**src/rtl/video_timing_detect.sv**
```systemverilog
// Receive-side timing detector: measures line/frame totals and active sizes of an
// incoming hsync/vsync/de stream, locks once stable, and regenerates x/y coordinates.
module video_timing_detect #(
    parameter int CW          = 12,
    parameter int LOCK_FRAMES = 2
) (
    input  logic          clk,
    input  logic          rst,
    input  logic          hsync,
    input  logic          vsync,
    input  logic          de,
    output logic [CW-1:0] x,
    output logic [CW-1:0] y,
    output logic          hsync_o,
    output logic          vsync_o,
    output logic          de_o,
    output logic [CW-1:0] h_total,
    output logic [CW-1:0] h_active,
    output logic [CW-1:0] v_total,
    output logic [CW-1:0] v_active,
    output logic          locked,
    output logic          err
);

    localparam logic [CW-1:0] CMAX    = '1;
    localparam logic [CW-1:0] CMAX_M1 = CMAX - 1'b1;
    localparam logic [3:0]    LF      = 4'(LOCK_FRAMES);

    function automatic logic [CW-1:0] sat_inc(input logic [CW-1:0] v);
        return (v == CMAX) ? v : v + 1'b1;
    endfunction

    logic hsync_q, hsync_qq;
    logic vsync_q, vsync_qq;
    logic de_q, de_qq;

    logic hs_rise, vs_rise, de_rise, de_fall;

    logic [CW-1:0] hper;
    logic [CW-1:0] h_line;
    logic [CW-1:0] hact;
    logic [CW-1:0] h_act_cur;
    logic [CW-1:0] vper;
    logic [CW-1:0] vact;
    logic          frame_bad;
    logic          first_line;
    logic [3:0]    match_cnt;

    logic [CW-1:0] hper_inc;
    logic [CW-1:0] h_line_nxt;
    logic [CW-1:0] h_act_cur_nxt;
    logic [CW-1:0] vper_nxt;
    logic [CW-1:0] vact_nxt;
    logic          line_bad;
    logic          frame_bad_nxt;
    logic          cand_match;
    logic [3:0]    match_cnt_inc;
    logic          loss;

    always_ff @(posedge clk) begin
        if (rst) begin
            hsync_q  <= 1'b0;
            hsync_qq <= 1'b0;
            vsync_q  <= 1'b0;
            vsync_qq <= 1'b0;
            de_q     <= 1'b0;
            de_qq    <= 1'b0;
        end else begin
            hsync_q  <= hsync;
            hsync_qq <= hsync_q;
            vsync_q  <= vsync;
            vsync_qq <= vsync_q;
            de_q     <= de;
            de_qq    <= de_q;
        end
    end

    assign hs_rise = hsync_q & ~hsync_qq;
    assign vs_rise = vsync_q & ~vsync_qq;
    assign de_rise = de_q & ~de_qq;
    assign de_fall = ~de_q & de_qq;

    // Primed values fold in a strobe landing in the same cycle as vs_rise, so an
    // hs edge coincident with vsync is credited to the frame that is finishing.
    always_comb begin
        hper_inc      = sat_inc(hper);
        h_line_nxt    = hs_rise ? hper_inc : h_line;
        line_bad      = hs_rise && (vper != '0) && (hper_inc != h_line);
        frame_bad_nxt = frame_bad | line_bad;
        vper_nxt      = hs_rise ? sat_inc(vper) : vper;
        vact_nxt      = de_rise ? sat_inc(vact) : vact;
        h_act_cur_nxt = de_fall ? hact : h_act_cur;
        cand_match    = (h_line_nxt == h_total) && (h_act_cur_nxt == h_active) &&
                        (vper_nxt == v_total) && (vact_nxt == v_active) &&
                        (h_line_nxt != '0) && (h_act_cur_nxt != '0) &&
                        (vper_nxt != '0) && (vact_nxt != '0) && !frame_bad_nxt;
        match_cnt_inc = (match_cnt >= LF) ? LF : match_cnt + 4'd1;
        loss          = !hs_rise && (hper == CMAX_M1);
    end

    always_ff @(posedge clk) begin
        if (rst) begin
            hper      <= '0;
            h_line    <= '0;
            hact      <= '0;
            h_act_cur <= '0;
            vper      <= '0;
            vact      <= '0;
            frame_bad <= 1'b0;
        end else begin
            hper      <= hs_rise ? '0 : hper_inc;
            h_line    <= h_line_nxt;
            h_act_cur <= h_act_cur_nxt;
            if (de_rise)
                hact <= {{(CW-1){1'b0}}, 1'b1};
            else if (de_q)
                hact <= sat_inc(hact);
            if (vs_rise) begin
                vper      <= '0;
                vact      <= '0;
                frame_bad <= 1'b0;
            end else begin
                vper      <= vper_nxt;
                vact      <= vact_nxt;
                frame_bad <= frame_bad_nxt;
            end
        end
    end

    // Signal loss is applied after the frame update so it overrides a same-cycle lock.
    always_ff @(posedge clk) begin
        if (rst) begin
            h_total   <= '0;
            h_active  <= '0;
            v_total   <= '0;
            v_active  <= '0;
            match_cnt <= '0;
            locked    <= 1'b0;
            err       <= 1'b0;
        end else begin
            err <= 1'b0;
            if (vs_rise) begin
                h_total  <= h_line_nxt;
                h_active <= h_act_cur_nxt;
                v_total  <= vper_nxt;
                v_active <= vact_nxt;
                if (cand_match) begin
                    match_cnt <= match_cnt_inc;
                    if (match_cnt_inc == LF)
                        locked <= 1'b1;
                end else begin
                    match_cnt <= '0;
                    locked    <= 1'b0;
                    err       <= locked;
                end
            end
            if (loss) begin
                match_cnt <= '0;
                locked    <= 1'b0;
                err       <= locked;
            end
        end
    end

    always_ff @(posedge clk) begin
        if (rst) begin
            x          <= '0;
            y          <= '0;
            de_o       <= 1'b0;
            hsync_o    <= 1'b0;
            vsync_o    <= 1'b0;
            first_line <= 1'b0;
        end else begin
            de_o    <= de_q;
            hsync_o <= hsync_q;
            vsync_o <= vsync_q;
            if (de_rise)
                x <= '0;
            else if (de_q)
                x <= sat_inc(x);
            if (de_rise) begin
                if (first_line) begin
                    y          <= '0;
                    first_line <= 1'b0;
                end else begin
                    y <= sat_inc(y);
                end
            end
            if (vs_rise)
                first_line <= 1'b1;
        end
    end

endmodule

```
**config.mk**
```make
export PLATFORM = ihp-sg13g2
export DESIGN_NAME = video_timing_detect
export DESIGN_NICKNAME = d
export VERILOG_FILES = /design/src/rtl/video_timing_detect.sv
export SDC_FILE = /design/constraint.sdc
export NUM_CORES = 1
export LEC_CHECK = 0
export BUFFER_PORTS_ARGS = -buffer_cell sg13g2_buf_1
export CAP_MARGIN = 40
export CORE_MARGIN = 18
export CORE_UTILIZATION = 45
export CTS_CLUSTER_SIZE = 4
export DETAILED_ROUTE_END_ITERATION = 7
export GPL_TIMING_DRIVEN = 0
export PLACE_DENSITY = 0.73
export SLEW_MARGIN = 10
export SYNTH_ARGS = -nofsm -noshare
export SYNTH_HDL_FRONTEND = slang
export SYNTH_SLANG_ARGS = --single-unit
export TNS_END_PERCENT = 50
```
**constraint.sdc**
```tcl
create_clock -name clk -period 5.1 [get_ports clk]
set_input_delay 0.255 -clock clk [delete_from_list [all_inputs] [get_ports clk]]
set_output_delay 0.255 -clock clk [all_outputs]
set_load 0.01 [all_outputs]
```
**ihp-sg13g2_excerpts/config.mk**
```make
# Some lines of ihp-sg13g2/config.mk
# A value set with ?= is a default, which the design's own settings replace.
export DONT_USE_CELLS += \
sg13g2_lgcp_1 \
sg13g2_sighold \
sg13g2_slgcp_1 \
sg13g2_dfrbp_2
export CORE_MARGIN ?= 17.5
export PLACE_DENSITY ?= 0.65
export MIN_ROUTING_LAYER    ?= Metal2
export MAX_ROUTING_LAYER    ?= Metal5
```
**ihp-sg13g2_excerpts/tech.lef**
```lef
# Some lines of ihp-sg13g2/lef/sg13g2_tech.lef
LAYER Metal1
  TYPE ROUTING ;
  DIRECTION HORIZONTAL ;
  PITCH 0.42 ;
  WIDTH 0.16 ;
END Metal1
LAYER Metal2
  TYPE ROUTING ;
  DIRECTION VERTICAL ;
  PITCH 0.48 ;
  WIDTH 0.20 ;
END Metal2
LAYER Metal3
  TYPE ROUTING ;
  DIRECTION HORIZONTAL ;
  PITCH 0.42 ;
  WIDTH 0.20 ;
END Metal3
LAYER Metal4
  TYPE ROUTING ;
  DIRECTION VERTICAL ;
  PITCH 0.48 ;
  WIDTH 0.20 ;
END Metal4
LAYER Metal5
  TYPE ROUTING ;
  DIRECTION HORIZONTAL ;
  PITCH 0.42 ;
  WIDTH 0.20 ;
END Metal5
# Some lines of ihp-sg13g2/lef/sg13g2_stdcell.lef
SITE CoreSite
  CLASS CORE ;
  SIZE 0.48 BY 3.78 ;
END CoreSite
```
**ihp-sg13g2_excerpts/setRC.tcl**
```tcl
# Some lines of ihp-sg13g2/setRC.tcl
# Resistance in kohm and capacitance in pF, per um of wire. Final timing uses extracted values instead.
set_layer_rc -layer Metal2 -resistance 2.53519E-03 -capacitance 1.69121E-04
set_layer_rc -layer Metal3 -resistance 1.54329E-03 -capacitance 1.82832E-04
set_layer_rc -layer Metal4 -resistance 6.31424E-04 -capacitance 1.66454E-04
set_layer_rc -layer Metal5 -resistance 6.84051E-04 -capacitance 8.57431E-05
set_wire_rc -signal -resistance 2.07259E-03 -capacitance 1.73072E-04
set_wire_rc -clock -resistance 2.48603E-03 -capacitance 1.44812E-04
```
**ihp-sg13g2_excerpts/cells.lib**
```liberty
/* Parts of the Liberty data used for synthesis and timing (excerpt, values as in the source).
   Cells: for some kinds of gate, the type with the most total area after synthesis of run 1. Some
   cells of the worst setup path after synthesis of run 1 are included. Some of that path's arcs
   have their delay table, in full. Where several tables fit an arc's edges, the slowest sets its
   delay; tables that set no delay on this path are left out. Further tables are examples, with
   their first few index points only. Other cells, attributes and tables are omitted. */
/* ihp-sg13g2/lib/sg13g2_stdcell_typ_1p20V_25C.lib */
library (sg13g2_stdcell_typ_1p20V_25C) {
  delay_model : table_lookup;
  capacitive_load_unit (1,pf);
  leakage_power_unit : "1pW";
  time_unit : "1ns";
  voltage_unit : "1V";
  nom_temperature : 25;
  nom_voltage : 1.2;
  operating_conditions (sg13g2_stdcell_typ_1p20V_25C) {
    process : 1;
    temperature : 25;
    voltage : 1.2;
  }
  power_lut_template (POWER_7x7ds1) {
    variable_1 : input_transition_time;
    variable_2 : total_output_net_capacitance;
  }
  lu_table_template (TIMING_DELAY_7x7ds1) {
    variable_1 : input_net_transition;
    variable_2 : total_output_net_capacitance;
  }
  power_lut_template (passive_POWER_7x1ds1) {
    variable_1 : input_transition_time;
  }
  cell (sg13g2_a21o_1) {
    area : 12.7008;
    pin (X) {
      direction : "output";
      function : "((A1*A2)+B1)";
      timing () {
        related_pin : "A1";
        timing_sense : positive_unate;
        timing_type : combinational;
        when : "!B1";
        cell_rise (TIMING_DELAY_7x7ds1) {
          index_1 ("0.0186, 0.0966, 0.174, 0.3294, 0.6408, 1.263, 2.5074");
          index_2 ("0.001, 0.0234, 0.039, 0.0648, 0.108, 0.18, 0.3");
          values ( \
            "0.0807687, 0.15146, 0.195473, 0.267231, 0.386899, 0.586296, 0.918436", \
            "0.116643, 0.187459, 0.231451, 0.303439, 0.423359, 0.623019, 0.954578", \
            "0.142067, 0.214006, 0.258032, 0.330026, 0.450148, 0.649615, 0.981533", \
            "0.179515, 0.252822, 0.297045, 0.368987, 0.488854, 0.688005, 1.02054", \
            "0.23237, 0.310828, 0.354629, 0.426105, 0.545922, 0.745166, 1.07728", \
            "0.304206, 0.395567, 0.439475, 0.510596, 0.629839, 0.829268, 1.1608", \
            "0.396364, 0.507762, 0.554141, 0.625639, 0.74573, 0.944857, 1.27636" \
          );
        }
      }
    }
    pin (A1) {
      direction : "input";
      capacitance : 0.00271758;
    }
    pin (A2) {
      direction : "input";
      capacitance : 0.00280734;
    }
    pin (B1) {
      direction : "input";
      capacitance : 0.00263163;
    }
  }
  cell (sg13g2_a21oi_1) {
    area : 9.072;
    cell_leakage_power : 114.477;
    pin (Y) {
      direction : "output";
      function : "!((A1*A2)+B1)";
    }
    pin (A1) {
      direction : "input";
      capacitance : 0.00301392;
    }
    pin (A2) {
      direction : "input";
      capacitance : 0.00304949;
    }
    pin (B1) {
      direction : "input";
      capacitance : 0.00287829;
    }
  }
  cell (sg13g2_buf_1) {
    area : 7.2576;
    cell_leakage_power : 110.317;
    pin (X) {
      direction : "output";
      function : "A";
    }
    pin (A) {
      direction : "input";
      capacitance : 0.00226339;
    }
  }
  cell (sg13g2_dfrbpq_1) {
    area : 48.9888;
    cell_leakage_power : 510.516;
    pin (Q) {
      direction : "output";
      function : "IQ";
    }
    pin (CLK) {
      direction : "input";
      capacitance : 0.00276968;
      internal_power () {
        rise_power (passive_POWER_7x1ds1) {
          index_1 ("0.0186, 0.0966");
          values ( \
            "0.0110468, 0.0106605" \
          );
        }
      }
    }
    pin (D) {
      direction : "input";
      capacitance : 0.00141962;
    }
    pin (RESET_B) {
      direction : "input";
      capacitance : 0.00508666;
    }
    ff (IQ,IQN) {
      clear : "RESET_B'";
      clocked_on : "CLK";
      next_state : "D";
    }
  }
  cell (sg13g2_mux2_1) {
    area : 18.144;
    pin (X) {
      direction : "output";
      function : "(!S*A0)+(S*A1)";
      timing () {
        related_pin : "S";
        timing_sense : negative_unate;
        timing_type : combinational;
        when : "(A0 * !A1)";
        cell_fall (TIMING_DELAY_7x7ds1) {
          index_1 ("0.0186, 0.0966, 0.174, 0.3294, 0.6408, 1.263, 2.5074");
          index_2 ("0.001, 0.0234, 0.039, 0.0648, 0.108, 0.18, 0.3");
          values ( \
            "0.138607, 0.204684, 0.240811, 0.299048, 0.395457, 0.555442, 0.821987", \
            "0.171992, 0.237997, 0.274246, 0.332492, 0.428918, 0.58914, 0.855724", \
            "0.193266, 0.259153, 0.295551, 0.353757, 0.450214, 0.610351, 0.876965", \
            "0.223782, 0.289763, 0.326061, 0.384371, 0.480781, 0.640974, 0.90745", \
            "0.268417, 0.334422, 0.370815, 0.429111, 0.525507, 0.685743, 0.952196", \
            "0.330238, 0.396961, 0.433315, 0.491585, 0.588106, 0.748273, 1.01484", \
            "0.412935, 0.481315, 0.517845, 0.576458, 0.672935, 0.833431, 1.0999" \
          );
        }
      }
    }
    pin (A0) {
      direction : "input";
      capacitance : 0.00278055;
    }
    pin (A1) {
      direction : "input";
      capacitance : 0.00288461;
    }
    pin (S) {
      direction : "input";
      capacitance : 0.00505031;
    }
  }
  cell (sg13g2_nor2_1) {
    area : 7.2576;
    cell_leakage_power : 82.9235;
    pin (Y) {
      direction : "output";
      function : "!(A+B)";
      internal_power () {
        related_pin : "B";
        rise_power (POWER_7x7ds1) {
          index_1 ("0.0186, 0.0966");
          index_2 ("0.001, 0.0234, 0.039");
          values ( \
            "0.00214703, 0.00254861, 0.00255102", \
            "0.00206685, 0.00230515, 0.00233929" \
          );
        }
      }
    }
    pin (A) {
      direction : "input";
      capacitance : 0.00304068;
    }
    pin (B) {
      direction : "input";
      capacitance : 0.00291906;
    }
  }
  cell (sg13g2_xnor2_1) {
    area : 14.5152;
    cell_leakage_power : 194.767;
    pin (Y) {
      direction : "output";
      function : "!(A^B)";
    }
    pin (A) {
      direction : "input";
      capacitance : 0.00562179;
    }
    pin (B) {
      direction : "input";
      capacitance : 0.00508831;
    }
  }
}
```
Word-level counts from Yosys, hierarchy flattened --
Index checks and enable logic that the tools add are counted.
Storage, ports and cells: input bits 5, output and inout bits 77, bits in registers 158
Cells by class: bitwise gates (word level) 11, order comparisons 1, mux-type cells 21, add/subtract/negate cells 7, eq/ne operators 16, reductions and logical operators 29
Operators by type and width (count):
- $mux 12 | 9
- $eq 12x12->1 const B | 7
- $add 12x1->12 const B | 6
- $reduce_bool 12->1 | 5
- $eq 12x12->1 | 4
- $ne 12x12->1 | 1
- $logic_and 1x1->1 | 11
- $mux 1 | 10
- $reduce_and 2->1 | 5
- $mux 4 | 2
- $reduce_or 2->1 | 4
- $not 1->1 | 6
- $add 4x1->4 const B | 1
- $and 1x1->1 | 4
- $eq 4x2->1 const B | 1
- $ge 4x2->1 const B | 1
- $ne 2x2->1 const B | 2
- $reduce_bool 2->1 | 2
- $logic_not 1->1 | 2
- $ne 2x1->1 const B | 1
- $or 1x1->1 | 1

Logic depth before layout (Yosys ltp) --
Gate-level depths: netlist of run 1.
depth after elaboration 15, gate-level depth with buffers 12

Worst setup path after synthesis of run 1 --
No wires, ideal clock.
path kind flip-flop to flip-flop, start point register hper[2], end point register err, slack 3.243 ns, library setup time 0.119 ns, buffers on the path 3, stages on the path, launching flop included 13, data required time 4.981 ns, arrival 1.737 ns, cell sequence dfrbpq_1 -> buf_2 -> and3_2 -> buf_1 -> and3_2 -> mux2_1 -> buf_1 -> xnor2_1 -> or4_1 -> nor4_1 -> a21o_1 -> nand4_1 -> a21o_1
Between the ends: cells in the longest elaborated chain, start to end 15
RTL lines:
- start: declaration | RTL line 39 | logic [CW-1:0] hper;
- start signal: assignment | RTL line 111 | hper <= hs_rise ? '0 : hper_inc;
- $add 12x1->12 or $eq 12x12->1 (tied branches) | RTL line 30 | return (v == CMAX) ? v : v + 1'b1;
- $mux 12 | RTL line 30
- $mux 12 | RTL line 87 | h_line_nxt = hs_rise ? hper_inc : h_line;
- $eq 12x12->1 | RTL line 93 | cand_match = (h_line_nxt == h_total) && (h_act_cur_nxt == h_active) &&
- $logic_and 1x1->1 (2 in a row) | RTL line 93
- $logic_and 1x1->1 (2 in a row) | RTL line 94 | (vper_nxt == v_total) && (vact_nxt == v_active) &&
- $logic_and 1x1->1 (2 in a row) | RTL line 95 | (h_line_nxt != '0) && (h_act_cur_nxt != '0) &&
- $logic_and 1x1->1 (2 in a row) | RTL line 96 | (vper_nxt != '0) && (vact_nxt != '0) && !frame_bad_nxt;
- $mux 1 | RTL line 147 | if (cand_match) begin
- $mux 1 | RTL line 142 | if (vs_rise) begin
- $mux 1 * | RTL line 157 | if (loss) begin
- end signal: assignment | RTL line 154 | err <= locked;
- end signal: assignment | RTL line 160 | err <= locked;
- end: declaration | RTL line 22 | output logic err
Every way passes the cells marked *; elsewhere a longest branch is shown, timed or not. A chain may end at the register's enable or synchronous reset.

Worst setup path after layout of run 1 --
start point register de_q, end point register match_cnt[0]
Between the ends: cells in the longest elaborated chain, start to end 13
RTL lines:
- start: declaration | RTL line 35 | logic de_q, de_qq;
- start signal: assignment | RTL line 66 | de_q <= 1'b0;
- start signal: assignment | RTL line 73 | de_q <= de;
- $not 1->1 | RTL line 81 | assign de_fall = ~de_q & de_qq;
- $and 1x1->1 | RTL line 81
- $mux 12 | RTL line 92 | h_act_cur_nxt = de_fall ? hact : h_act_cur;
- $eq 12x12->1 | RTL line 93
- $logic_and 1x1->1 (2 in a row) | RTL line 93
- $logic_and 1x1->1 (2 in a row) | RTL line 94
- $logic_and 1x1->1 (2 in a row) | RTL line 95
- $logic_and 1x1->1 * (2 in a row) | RTL line 96
- $mux 4 * | RTL line 147
- end signal: assignment | RTL line 148 | match_cnt <= match_cnt_inc;
- end: declaration | RTL line 47 | logic [3:0] match_cnt;
Marks and branches as above.

The excerpt's cells in the synthesized netlist of run 1 --
Cells by type:
- dfrbpq_1 | count 156, area 7642.3 sq um
- nor2_1 | count 199, area 1444.3 sq um
- a21oi_1 | count 78, area 707.6 sq um
- xnor2_1 | count 42, area 609.6 sq um
- buf_1 | count 75, area 544.3 sq um
- mux2_1 | count 13, area 235.9 sq um
- a21o_1 | count 13, area 165.1 sq um
- types not in the excerpt (28) | count 533, area 5235.6 sq um
- total | count 1109, area 16584.6 sq um

Slew, load and delay along the worst setup path after synthesis of run 1 --
No wires, ideal clock.
Launch: path kind flip-flop to flip-flop, clock arrival at the launching flip-flop 0.0000 ns
Arc by arc:
- dfrbpq_1 | arc CLK -> Q, edge in and out rise -> rise, input slew 0.0000 ns, fanout 1, output load 0.0027 pF, arc delay 0.1522 ns, output arrival 0.1522 ns
- buf_2 | arc A -> X, edge in and out rise -> rise, input slew 0.0235 ns, fanout 8, output load 0.0256 pF, arc delay 0.0961 ns, output arrival 0.2483 ns
- and3_2 | arc B -> X, edge in and out rise -> rise, input slew 0.0629 ns, fanout 1, output load 0.0023 pF, arc delay 0.1420 ns, output arrival 0.3903 ns
- buf_1 | arc A -> X, edge in and out rise -> rise, input slew 0.0332 ns, fanout 5, output load 0.0143 pF, arc delay 0.0949 ns, output arrival 0.4853 ns
- and3_2 | arc C -> X, edge in and out rise -> rise, input slew 0.0678 ns, fanout 3, output load 0.0108 pF, arc delay 0.1630 ns, output arrival 0.6483 ns
- mux2_1 | arc S -> X, edge in and out rise -> fall, input slew 0.0495 ns, fanout 1, output load 0.0022 pF, arc delay 0.1555 ns, output arrival 0.8038 ns
- buf_1 | arc A -> X, edge in and out fall -> fall, input slew 0.0336 ns, fanout 6, output load 0.0191 pF, arc delay 0.1039 ns, output arrival 0.9077 ns
- xnor2_1 | arc B -> Y, edge in and out fall -> fall, input slew 0.0676 ns, fanout 1, output load 0.0023 pF, arc delay 0.0973 ns, output arrival 1.0050 ns
- or4_1 | arc D -> X, edge in and out fall -> fall, input slew 0.0399 ns, fanout 1, output load 0.0030 pF, arc delay 0.1556 ns, output arrival 1.1606 ns
- nor4_1 | arc A -> Y, edge in and out fall -> rise, input slew 0.0422 ns, fanout 1, output load 0.0027 pF, arc delay 0.1439 ns, output arrival 1.3045 ns
- a21o_1 | arc A1 -> X, edge in and out rise -> rise, input slew 0.1104 ns, fanout 2, output load 0.0059 pF, arc delay 0.1367 ns, output arrival 1.4412 ns
- nand4_1 | arc A -> Y, edge in and out rise -> fall, input slew 0.0413 ns, fanout 4, output load 0.0120 pF, arc delay 0.1538 ns, output arrival 1.5950 ns
- a21o_1 | arc A1 -> X, edge in and out fall -> fall, input slew 0.1701 ns, fanout 1, output load 0.0014 pF, arc delay 0.1422 ns, output arrival 1.7372 ns
End of the path: arrival 1.7372 ns, data required time 4.9805 ns, slack 3.2433 ns

==> flow_summary_export.csv, run 1 <==
group,metric,value,unit
placement,gp_congestion,0.544,
routing,top_layer,"Metal5",
status,violations,"fanout limit",
pwr,power,3.20,mW
sta,skew,5.26,ps
floorplanning,taps,0,
logic_synthesis,synth_top_area_share,46.1,%
logic_synthesis,synth_area_leaders,"dfrbpq_1, nor2_1, a21oi_1",
status,status,"finished, violations left",
sta,rsz0062_at_grt,"false",
setup_path,crit_path_end_kind,"flip-flop",
cts,cts_root_buf,"buf_8",
layout,area_growth,21.7,%
floorplanning,rows,50,
placement,numPortBuffers,80,
logic_synthesis,muxShareOfSynthArea,1.42,%
cts,clockBufferDepth,3,
setup_path,criticalPathCategory,"flip-flop to flip-flop",
pwr,power.leakage,1080,nW
layout,nFillCells,2083,
cts,cts_setup_buffers,0,
grt,grt_overflow,0,
routing,drc,0,
logic_synthesis,synth_comb_area_leader,"simple AND/OR/NAND/NOR gates",
pwr,power_density,159,mW/mm²
routing,antenna_left,0,
grt,grt_start_max_net_pins,17,
setup_path,cp_max_fo,8,
layout,final_area,0.0202,mm²
cts,cts_resized,0,
setup_path,start_kind,"flip-flop",
logic_synthesis,synth_most_common_cell,"nor2_1",
logic_synthesis,ys_seq_area_share,46.1,%
pwr,ir_drop,7200,µV
routing,via_count,8586,
sta,fin_crit_sh,51.8,%
logic_synthesis,synth_area,0.0166,mm²
routing,wl_metal4,1910,µm
sta,drv_fanout,1,
setup_path,arrival,2870,ps
cts,insertion_delay,370,ps
routing,vias_per_cell,5.93,
logic_synthesis,synthCells,1109,
logic_synthesis,yosysWarnings,1,
routing,metal2Wirelength,19800,µm
cts,cts_buffers,49,
grt,track_usage,9.80,%
floorplanning,fp.dieH,228,µm
grt,grt_pass1_wl,58400,µm
placement,place_hpwl,30300,µm
sta,maxSlewHeadroom,82.1,%
layout,num_antenna_cells,0,
routing,drt-total-wl,38100,µm
floorplanning,die_area,0.0520,mm²
grt,antenna_found_initial,0,
cts,cts_tree,"done",
sta,setup_viol,0,
hold_path,hold_class,"input pin to flip-flop",
logic_synthesis,synth_flop_cell,"dfrbpq_1",
routing,dr_wl_metal3,16400,µm
floorplanning,core_area,0.0362,mm²
sta,fmax,0.379,GHz
job,maxCapViolations,0,
floorplanning,die_w,228,µm
logic_synthesis,synth_xor_area_share,6.30,%
routing,drtPass1Iterations,5,
cts,hold_buffers,0,
logic_synthesis,synth_compound_area_share,10.1,%
logic_synthesis,synth-simple-area-share,30.0,%
sta,layout_min_cycle_time,2640,ps
placement,dp_slack,2490,ps
routing,wire_per_inst,26.3,µm
logic_synthesis,synth.avg_cell_area,15.0,µm²
floorplanning,top_level_ports,82,
layout,drive_gt1_share,5.53,%
cts,cts_sinks,156,
logic_synthesis,synth_common_cells,"nor2_1, dfrbpq_1, a21oi_1",
setup_path,critPathRequiredTime,5330,ps
placement,dpl-instance-area,0.0187,mm²
logic_synthesis,ys_ff_latch,156,
sta,finalMaxSlewViolations,0,
cts,cts_max_level,5,
floorplanning,initial_core_util,45.8,%
routing,drtIter0Drc,534,
grt,grt_pass1_vias,8343,
layout,nets,1450,
cts,clk_pin_slew,20,ps
logic_synthesis,yosysUniqueCellTypes,35,
logic_synthesis,synth_top_area_cell,"dfrbpq_1",
sta,hold_viol,0,
sta,worstMarginPinSlew,449,ps
sta,fin_tns_setup,0,ps
sta,fin_ws,2460,ps
## metrics by stage
step,hold WS [ps],std cells,utilization [%]
floorplan,265,1264,-
global placement,275,1344,50.5
detailed placement,276,1394,51.5
CTS,31.8,1447,55.7
global route,26.8,1447,55.7
finish,46.5,1447,55.7
## final timing paths
check | startpoint | slack, ps | cells past startpoint | to
worst max-delay path | de_q | 2460 | 13 | match_cnt[0]
worst min-delay path | de | 50 | 2 | de_q
worst max register to register | de_q | 2460 | 13 | match_cnt[0]
worst min register to register | vsync_q | 280 | 1 | vsync_o
## worst max-delay path, cell delays in order, from the launching register on
cell,delay (ps)
dfrbpq_1,170
buf_4,90
buf_1,180
nand2b_1,120
buf_2,90
buf_1,210
buf_1,140
buf_1,190
a21oi_1,190
or4_1,230
or4_1,190
nor4_1,180
nand4_1,360
o21ai_1,160
## layout by cell type, fill, tap and decap left out, types with 21 or more instances in the layout
cell type  instances
dfrbpq_1         156
buf_1            205
nand2_1           66
nand4_1           27
nand3_1           39
inv_1             42
nor3_1            53
and2_1            25
o21ai_1           49
xor2_1            30
xnor2_1           42
nor2_1           199
a22oi_1           21
a21oi_1           78
tiehi            156
nor4_1            30
buf_8             35
nor2b_1           48
## power by group
group	switching (mW)	internal, mW
sequential	0.0135	1.68
combinational	0.105	0.0528
clock	0.416	0.932
total	0.535	2.67
## sequential cells by signal (all words and copies together), names as in the netlist, 2 cells and up
register	flops
x	12
v_total	12
h_total	12
y	12
v_active	12
match_cnt	2
hper	12
h_act_cur	12
h_line	12
vper	12
hact	12
h_active	12
vact	12
## per-layer routing
layer,vias up,GRT usage (%)
Metal1,4421,-
Metal2,3879,24.7
Metal3,284,15.2
Metal4,2,0.397
Metal5,-,0
## logic make-up after synthesis
kind of cell / Yosys count
other: 1
XOR/XNOR: 72
buffers and inverters: 135
flip-flops: 156
AND/OR/NAND/NOR: 562
multiplexers: 13
AO/OA/AOI/OAI: 170
## cell type report
class	count	area (µm²)	share of cell area [%]
Buffer	97	800	3.97
Clock buffer	49	1500	7.45
Clock inverter	4	21.8	0.108
Inverter	38	207	1.02
Multi-Input combinational cell	817	7930	39.3
Sequential cell	156	7640	37.9
Tie cell	156	1130	5.61
Timing Repair Buffer	130	943	4.68
(Power assumes the default switching activity.)
==> run 2, diff against run 1 <==
--- a/config.mk
+++ b/config.mk
@@ -5,6 +5,7 @@
 export SDC_FILE = /design/constraint.sdc
 export NUM_CORES = 1
 export LEC_CHECK = 0
+export ABC_AREA = 1
 export BUFFER_PORTS_ARGS = -buffer_cell sg13g2_buf_1
 export CAP_MARGIN = 40
 export CORE_MARGIN = 18
==> constraint.sdc (replaced) <==
create_clock -name clk -period 2.7 [get_ports clk]
set_input_delay 0.135 -clock clk [delete_from_list [all_inputs] [get_ports clk]]
set_output_delay 0.135 -clock clk [all_outputs]
set_load 0.01 [all_outputs]
==> run 2 against run 1 <==
Against the previous run: the flow still finishes with violations (fanout limit); wire length down 16%; synthesized cell count up 2.3%; critical endpoint is now locked; synthesized area shrank 5.9%; sequential power up 88%; critical path depth up 3; sequential share of layout area increased by 1.9 points; flip-flop and latch count did not move; worst setup slack got worse by 2200 ps; largest power group unchanged; global-route usage is 1.1 points lower; die area fell by 5.0%; clock-buffer cell count stayed put.
==> flow_summary_export.csv, run 2 <==
group,metric,value,unit
layout,multi_input_area,0.00703,mm²
grt,antenna_found_initial,0,
routing,dr_wl_metal3,13700,µm
grt,grt_start_max_net_pins,17,
routing,metal2Wirelength,17500,µm
sta,setup_viol,0,
sta,skew,11.4,ps
routing,wl_metal4,805,µm
logic_synthesis,synth_area,0.0156,mm²
floorplanning,taps,0,
logic_synthesis,synth_flop_cell,"dfrbpq_1",
sta,finalMaxSlewViolations,0,
logic_synthesis,synth_comb_area_leader,"simple AND/OR/NAND/NOR gates",
grt,grt_pass1_wl,49700,µm
job,maxCapViolations,0,
placement,place_hpwl,25400,µm
setup_path,crit_path_frequent_cell,"nand3_1",
cts,cts_max_level,5,
logic_synthesis,synth_top_area_share,49.0,%
setup_path,cp_max_fo,8,
floorplanning,die_area,0.0494,mm²
routing,vias_per_cell,5.33,
sta,fin_crit_sh,90.2,%
floorplanning,core_area,0.0344,mm²
pwr,power.leakage,1040,nW
setup_path,rr_worst_depth,16,
sta,rsz0062_at_grt,"false",
sta,fmax,0.411,GHz
routing,via_count,7824,
placement,numPortBuffers,80,
layout,final_cells,1467,
setup_path,critPathRequiredTime,2940,ps
sta,layout_min_cycle_time,2440,ps
grt,grt_pass1_vias,7707,
logic_synthesis,synth_top_area_cell,"dfrbpq_1",
logic_synthesis,synth_area_leaders,"dfrbpq_1, nand2_1, nor2_1",
logic_synthesis,yosysWarnings,1,
status,violations,"fanout limit",
routing,drtIter0Drc,365,
logic_synthesis,synth_compound_area_share,7.47,%
logic_synthesis,synthCells,1134,
setup_path,cp_cell_sequence,"nand2_2 > nor3_2 > nand2_2 > buf_2 > buf_1 > buf_4 > buf_1 > nand3_1 > nand3_1 > nor2_1 > nand2_1 > a21oi_1 > nand3_1 > nor3_2 > nand3_1 > a21oi_1",
grt,track_usage,8.70,%
setup_path,critPathTopFamily,"simple AND/OR/NAND/NOR gates",
sta,worstMarginPinSlew,298,ps
setup_path,slowest_delay,230,ps
sta,maxSlewHeadroom,88.1,%
logic_synthesis,synth_most_common_cell,"nand2_1",
cts,cts_tree,"done",
layout,final_common_cell,"nand2_1",
logic_synthesis,ys_ff_latch,156,
routing,wire_per_inst,21.8,µm
pwr,power,6.00,mW
sta,drv_fanout,1,
hold_path,hold_depth,2,
floorplanning,fp.dieH,222,µm
cts,cts_sinks,156,
logic_synthesis,synth_common_cells,"nand2_1, dfrbpq_1, nor2_1",
layout,nFillCells,1944,
setup_path,crit_path_end_kind,"flip-flop",
logic_synthesis,synth.avg_cell_area,13.8,µm²
hold_path,hold_class,"flip-flop to flip-flop",
status,status,"finished, violations left",
cts,cts_root_buf,"buf_8",
logic_synthesis,yosysUniqueCellTypes,29,
sta,hold_viol,0,
logic_synthesis,synth_xor_area_share,4.93,%
routing,drt-total-wl,32000,µm
layout,drive_gt1_share,5.25,%
cts,cts_buffers,49,
layout,num_antenna_cells,0,
logic_synthesis,muxShareOfSynthArea,0,%
routing,drtPass1Iterations,4,
floorplanning,initial_core_util,45.4,%
pwr,power_density,312,mW/mm²
logic_synthesis,ys_seq_area_share,49.0,%
pwr,ir_drop,13200,µV
layout,register_area,0.00764,mm²
floorplanning,die_w,222,µm
layout,final_cell_mix,"nand2_1, dfrbpq_1, tiehi",
routing,drc,0,
layout,area_growth,23.2,%
routing,antenna_left,0,
placement,gp_congestion,0.488,
setup_path,criticalPathCategory,"flip-flop to flip-flop",
grt,grt_overflow,0,
placement,placedCellCount,1398,
sta,holdWs,270,ps
setup_path,arrival,2670,ps
floorplanning,top_level_ports,82,
setup_path,slowest_stage,"dfrbpq_1",
setup_path,cp.depth,16,
setup_path,crit_buf_inv,4,
cts,clk_pin_slew,30,ps
layout,nets,1470,
sta,fin_tns_setup,0,ps
floorplanning,rows,49,
cts,insertion_delay,370,ps
setup_path,start_kind,"flip-flop",
cts,clockBufferDepth,3,
logic_synthesis,synth-simple-area-share,32.5,%
run 2: metrics by stage:
step | area [µm²] | util (%) | setup WS, ps
2_1_floorplan | 16700 | - | 889
3_3_place_gp | 17300 | 50.3 | 356
3_5_place_dp | 17500 | 50.9 | -19.5
4_1_cts | 19100 | 55.6 | 1.41
5_1_grt | 19200 | 55.9 | 1.92
6_report | 19200 | 55.9 | 265
run 2: path summary, 6_finish.rpt:
path	from	to	slack, ps
max	hper[0]	locked	260
min	vsync_q	vsync_o	270
max reg2reg	hper[0]	locked	260
min reg2reg	vsync_q	vsync_o	270
run 2: cell type report:
class / count / share of cell area (%)
Multi-Input combinational cell: 823 / 36.6
Tie cell: 156 / 5.89
Buffer: 35 / 1.53
Clock inverter: 4 / 0.113
Sequential cell: 156 / 39.8
Timing Repair Buffer: 125 / 4.96
Clock buffer: 49 / 7.82
Inverter: 119 / 3.38
run 2: power by group:
group          internal (mW)  switching [mW]
clock                   1.76           0.779
sequential              3.17          0.0160
combinational         0.0830           0.186
run 2: repair_timing:
item | 4_1_cts | 5_1_grt
setup endpoints to repair | 3 | 4
pin swaps | 1 | 10
endpoints found under the hold margin | 4 | 0
hold buffers | 4 | 0
gates cloned | 0 | 0
setup buffers | 1 | 11
resized for setup | 0 | 5
run 2: cells by family (layout without fill, tap and decap cells):
kind of cell,Yosys count,in the layout
AOI/OAI and AO/OA,128,128
xor gates and xnor gates,53,53
buffers and inverters,154,332
DFF,156,156
other,1,156
and+or+nand+nor,642,642
run 2: worst reg2reg max path, stage by stage (launching register included):
cell and delay (ps):
dfrbpq_1 230, nand2_2 120, nor3_2 220, nand2_2 120, buf_2 120, buf_1 150
buf_4 120, buf_1 160, nand3_1 90, nand3_1 90, nor2_1 70, nand2_1 110
a21oi_1 150, nand3_1 140, nor3_2 180, nand3_1 150, a21oi_1 90
run 2: routing by layer:
metal | vias up | share of wire, % | GRT usage, %
Metal5 | - | 0 | 0
Metal4 | 0 | 2.5 | 0
Metal3 | 142 | 43 | 13.6
Metal2 | 3470 | 55 | 22.0
Metal1 | 4212 | - | -
==> run 3, diff against run 2 <==
--- a/config.mk
+++ b/config.mk
@@ -13,7 +13,7 @@
 export CTS_CLUSTER_SIZE = 4
 export DETAILED_ROUTE_END_ITERATION = 7
 export GPL_TIMING_DRIVEN = 0
-export PLACE_DENSITY = 0.73
+export PLACE_DENSITY = 0.76
 export SLEW_MARGIN = 10
 export SYNTH_ARGS = -nofsm -noshare
 export SYNTH_HDL_FRONTEND = slang
==> constraint.sdc (replaced) <==
create_clock -name clk -period 2 [get_ports clk]
set_input_delay 0.1 -clock clk [delete_from_list [all_inputs] [get_ports clk]]
set_output_delay 0.1 -clock clk [all_outputs]
set_load 0.01 [all_outputs]
==> run 3 against run 2 <==
Against the previous run: the run ends with fanout limit, setup timing unresolved; sequential share of layout area is 1.8 points lower; clock power up 35%; utilization is 2.7 points higher; sequential power increased by 35%; first-iteration DRC count grew 30%; flip-flop and latch count did not move; worst hold slack got worse by 25 ps; fmax is 12% higher; highest routed layer is now Metal5.
==> flow_summary_export.csv, run 3 (synthesis results as in run 2) <==
group,metric,value,unit
pwr,ir_drop,15800,µV
sta,fmax,0.461,GHz
setup_path,criticalPathCategory,"flip-flop to flip-flop",
sta,drv_fanout,1,
setup_path,start_kind,"flip-flop",
placement,dp_slack,-562,ps
sta,setup_viol,4,
grt,antenna_found_initial,0,
sta,finalMaxSlewViolations,0,
floorplanning,core_area,0.0344,mm²
routing,drc,0,
grt,grt_start_max_net_pins,17,
floorplanning,top_level_ports,82,
layout,utilization,58.6,%
sta,maxSlewHeadroom,89.4,%
routing,drt-total-wl,34700,µm
layout,num_antenna_cells,0,
layout,final_cell_mix,"nand2_1, buf_1, tiehi",
routing,vias_per_cell,5.46,
sta,layout_min_cycle_time,2170,ps
floorplanning,taps,0,
placement,numPortBuffers,80,
pwr,power.leakage,1000,nW
grt,track_usage,9.40,%
pwr,power_density,404,mW/mm²
sta,fin_crit_sh,108,%
setup_path,slowest_delay,200,ps
floorplanning,die_w,222,µm
sta,skew,5.33,ps
grt,grt_pass1_wl,53900,µm
placement,place_hpwl,25700,µm
grt,grt_overflow,0,
cts,clk_pin_slew,30,ps
routing,drtPass1Iterations,6,
routing,via_count,8414,
grt,grt_pass1_vias,8229,
status,violations,"fanout limit, setup timing",
cts,cts_max_level,5,
setup_path,cp_cell_sequence,"nand2_1 > nor2_2 > nand3_1 > nor2_2 > nand3_1 > nor2_2 > nand3_1 > buf_4 > buf_1 > buf_1 > nand2_1 > nor2_2 > nand2b_1 > nor2_2 > nand3_1 > nor3_2 > buf_1 > nand3_1 > a21oi_1",
cts,cts_buffers,49,
setup_path,arrival,2410,ps
sta,worstMarginPinSlew,265,ps
cts,cts_sinks,156,
floorplanning,initial_core_util,45.4,%
floorplanning,fp.dieH,222,µm
placement,gp_congestion,0.480,
setup_path,crit_path_end_kind,"flip-flop",
setup_path,crit_buf_inv,4,
layout,area_growth,29.1,%
sta,fin_ws,-168,ps
routing,wire_per_inst,22.5,µm
setup_path,critPathRequiredTime,2240,ps
setup_path,critPathTopFamily,"simple AND/OR/NAND/NOR gates",
setup_path,cp_max_fo,4,
cts,insertion_delay,370,ps
cts,clockBufferDepth,3,
routing,drtIter0Drc,475,
status,status,"finished, violations left",
layout,nets,1544,
sta,hold_viol,0,
sta,rsz0062_at_grt,"true",
cts,cts_tree,"done",
routing,antenna_left,0,
layout,drive_gt1_share,9.99,%
floorplanning,die_area,0.0494,mm²
setup_path,slowest_stage,"dfrbpq_1",
job,maxCapViolations,0,
cts,cts_root_buf,"buf_8",
layout,final_common_cell,"nand2_1",
floorplanning,rows,49,
hold_path,hold_class,"input pin to flip-flop",
run 3: final timing paths:
kind                               from           end  slack (ps)  cells past startpoint
worst max-delay path            vper[4]  match_cnt[0]        -170                     19
worst min-delay path                rst          y[3]         240                      3
worst max register to register  vper[4]  match_cnt[0]        -170                     19
worst min register to register  vsync_q       vsync_o         270                      2
run 3: timing repair:
| item | in CTS | in global routing |
|---|---|---|
| resized for setup | 69 | 25 |
| pin swaps | 44 | 38 |
| hold endpoints to repair | 4 | 0 |
| hold buffers | 4 | 0 |
| setup buffers | 69 | 24 |
| endpoints found under the setup margin | 5 | 17 |
run 3: stage by stage:
step	hold slack [ps]	setup TNS (ps)	power, mW	instances	instance area [µm²]
after floorplan	190	0	4.57	1289	16700
after global placement	249	-1140	4.66	1369	17300
after detailed placement	251	-2180	4.68	1398	17500
after CTS	214	-364	8.15	1524	20000
after global routing	222	-1310	8.37	1541	20200
final	244	-555	8.14	1541	20200
run 3: power breakdown:
part | internal (mW) | switching (mW)
logic | 0.131 | 0.263
registers | 4.28 | 0.0233
clock network | 2.38 | 1.06
total | 6.79 | 1.35
run 3: cell type report:
type	count	area, µm²
Sequential cell	156	7660
Clock inverter	4	21.8
Fill cell	1886	14300
Multi-Input combinational cell	823	7220
Inverter	119	660
Tie cell	156	1130
Clock buffer	49	1500
Timing Repair Buffer	199	1610
Buffer	35	354
run 3: worst register-to-register path: cells and delay by family, from the launching register on:
family,cells,stage delay [ps]
AO/OA/AOI/OAI,1,70
flip-flops,1,200
AND/OR/NAND/NOR,14,1400
buffers and inverters,4,370
run 3: routing by layer:
layer,up-vias,track usage [%],routed length [µm]
Metal2,3752,24.5,18600
Metal1,4364,-,-
Metal3,290,14.1,14200
Metal4,8,0.0446,1810
Metal5,-,0,50
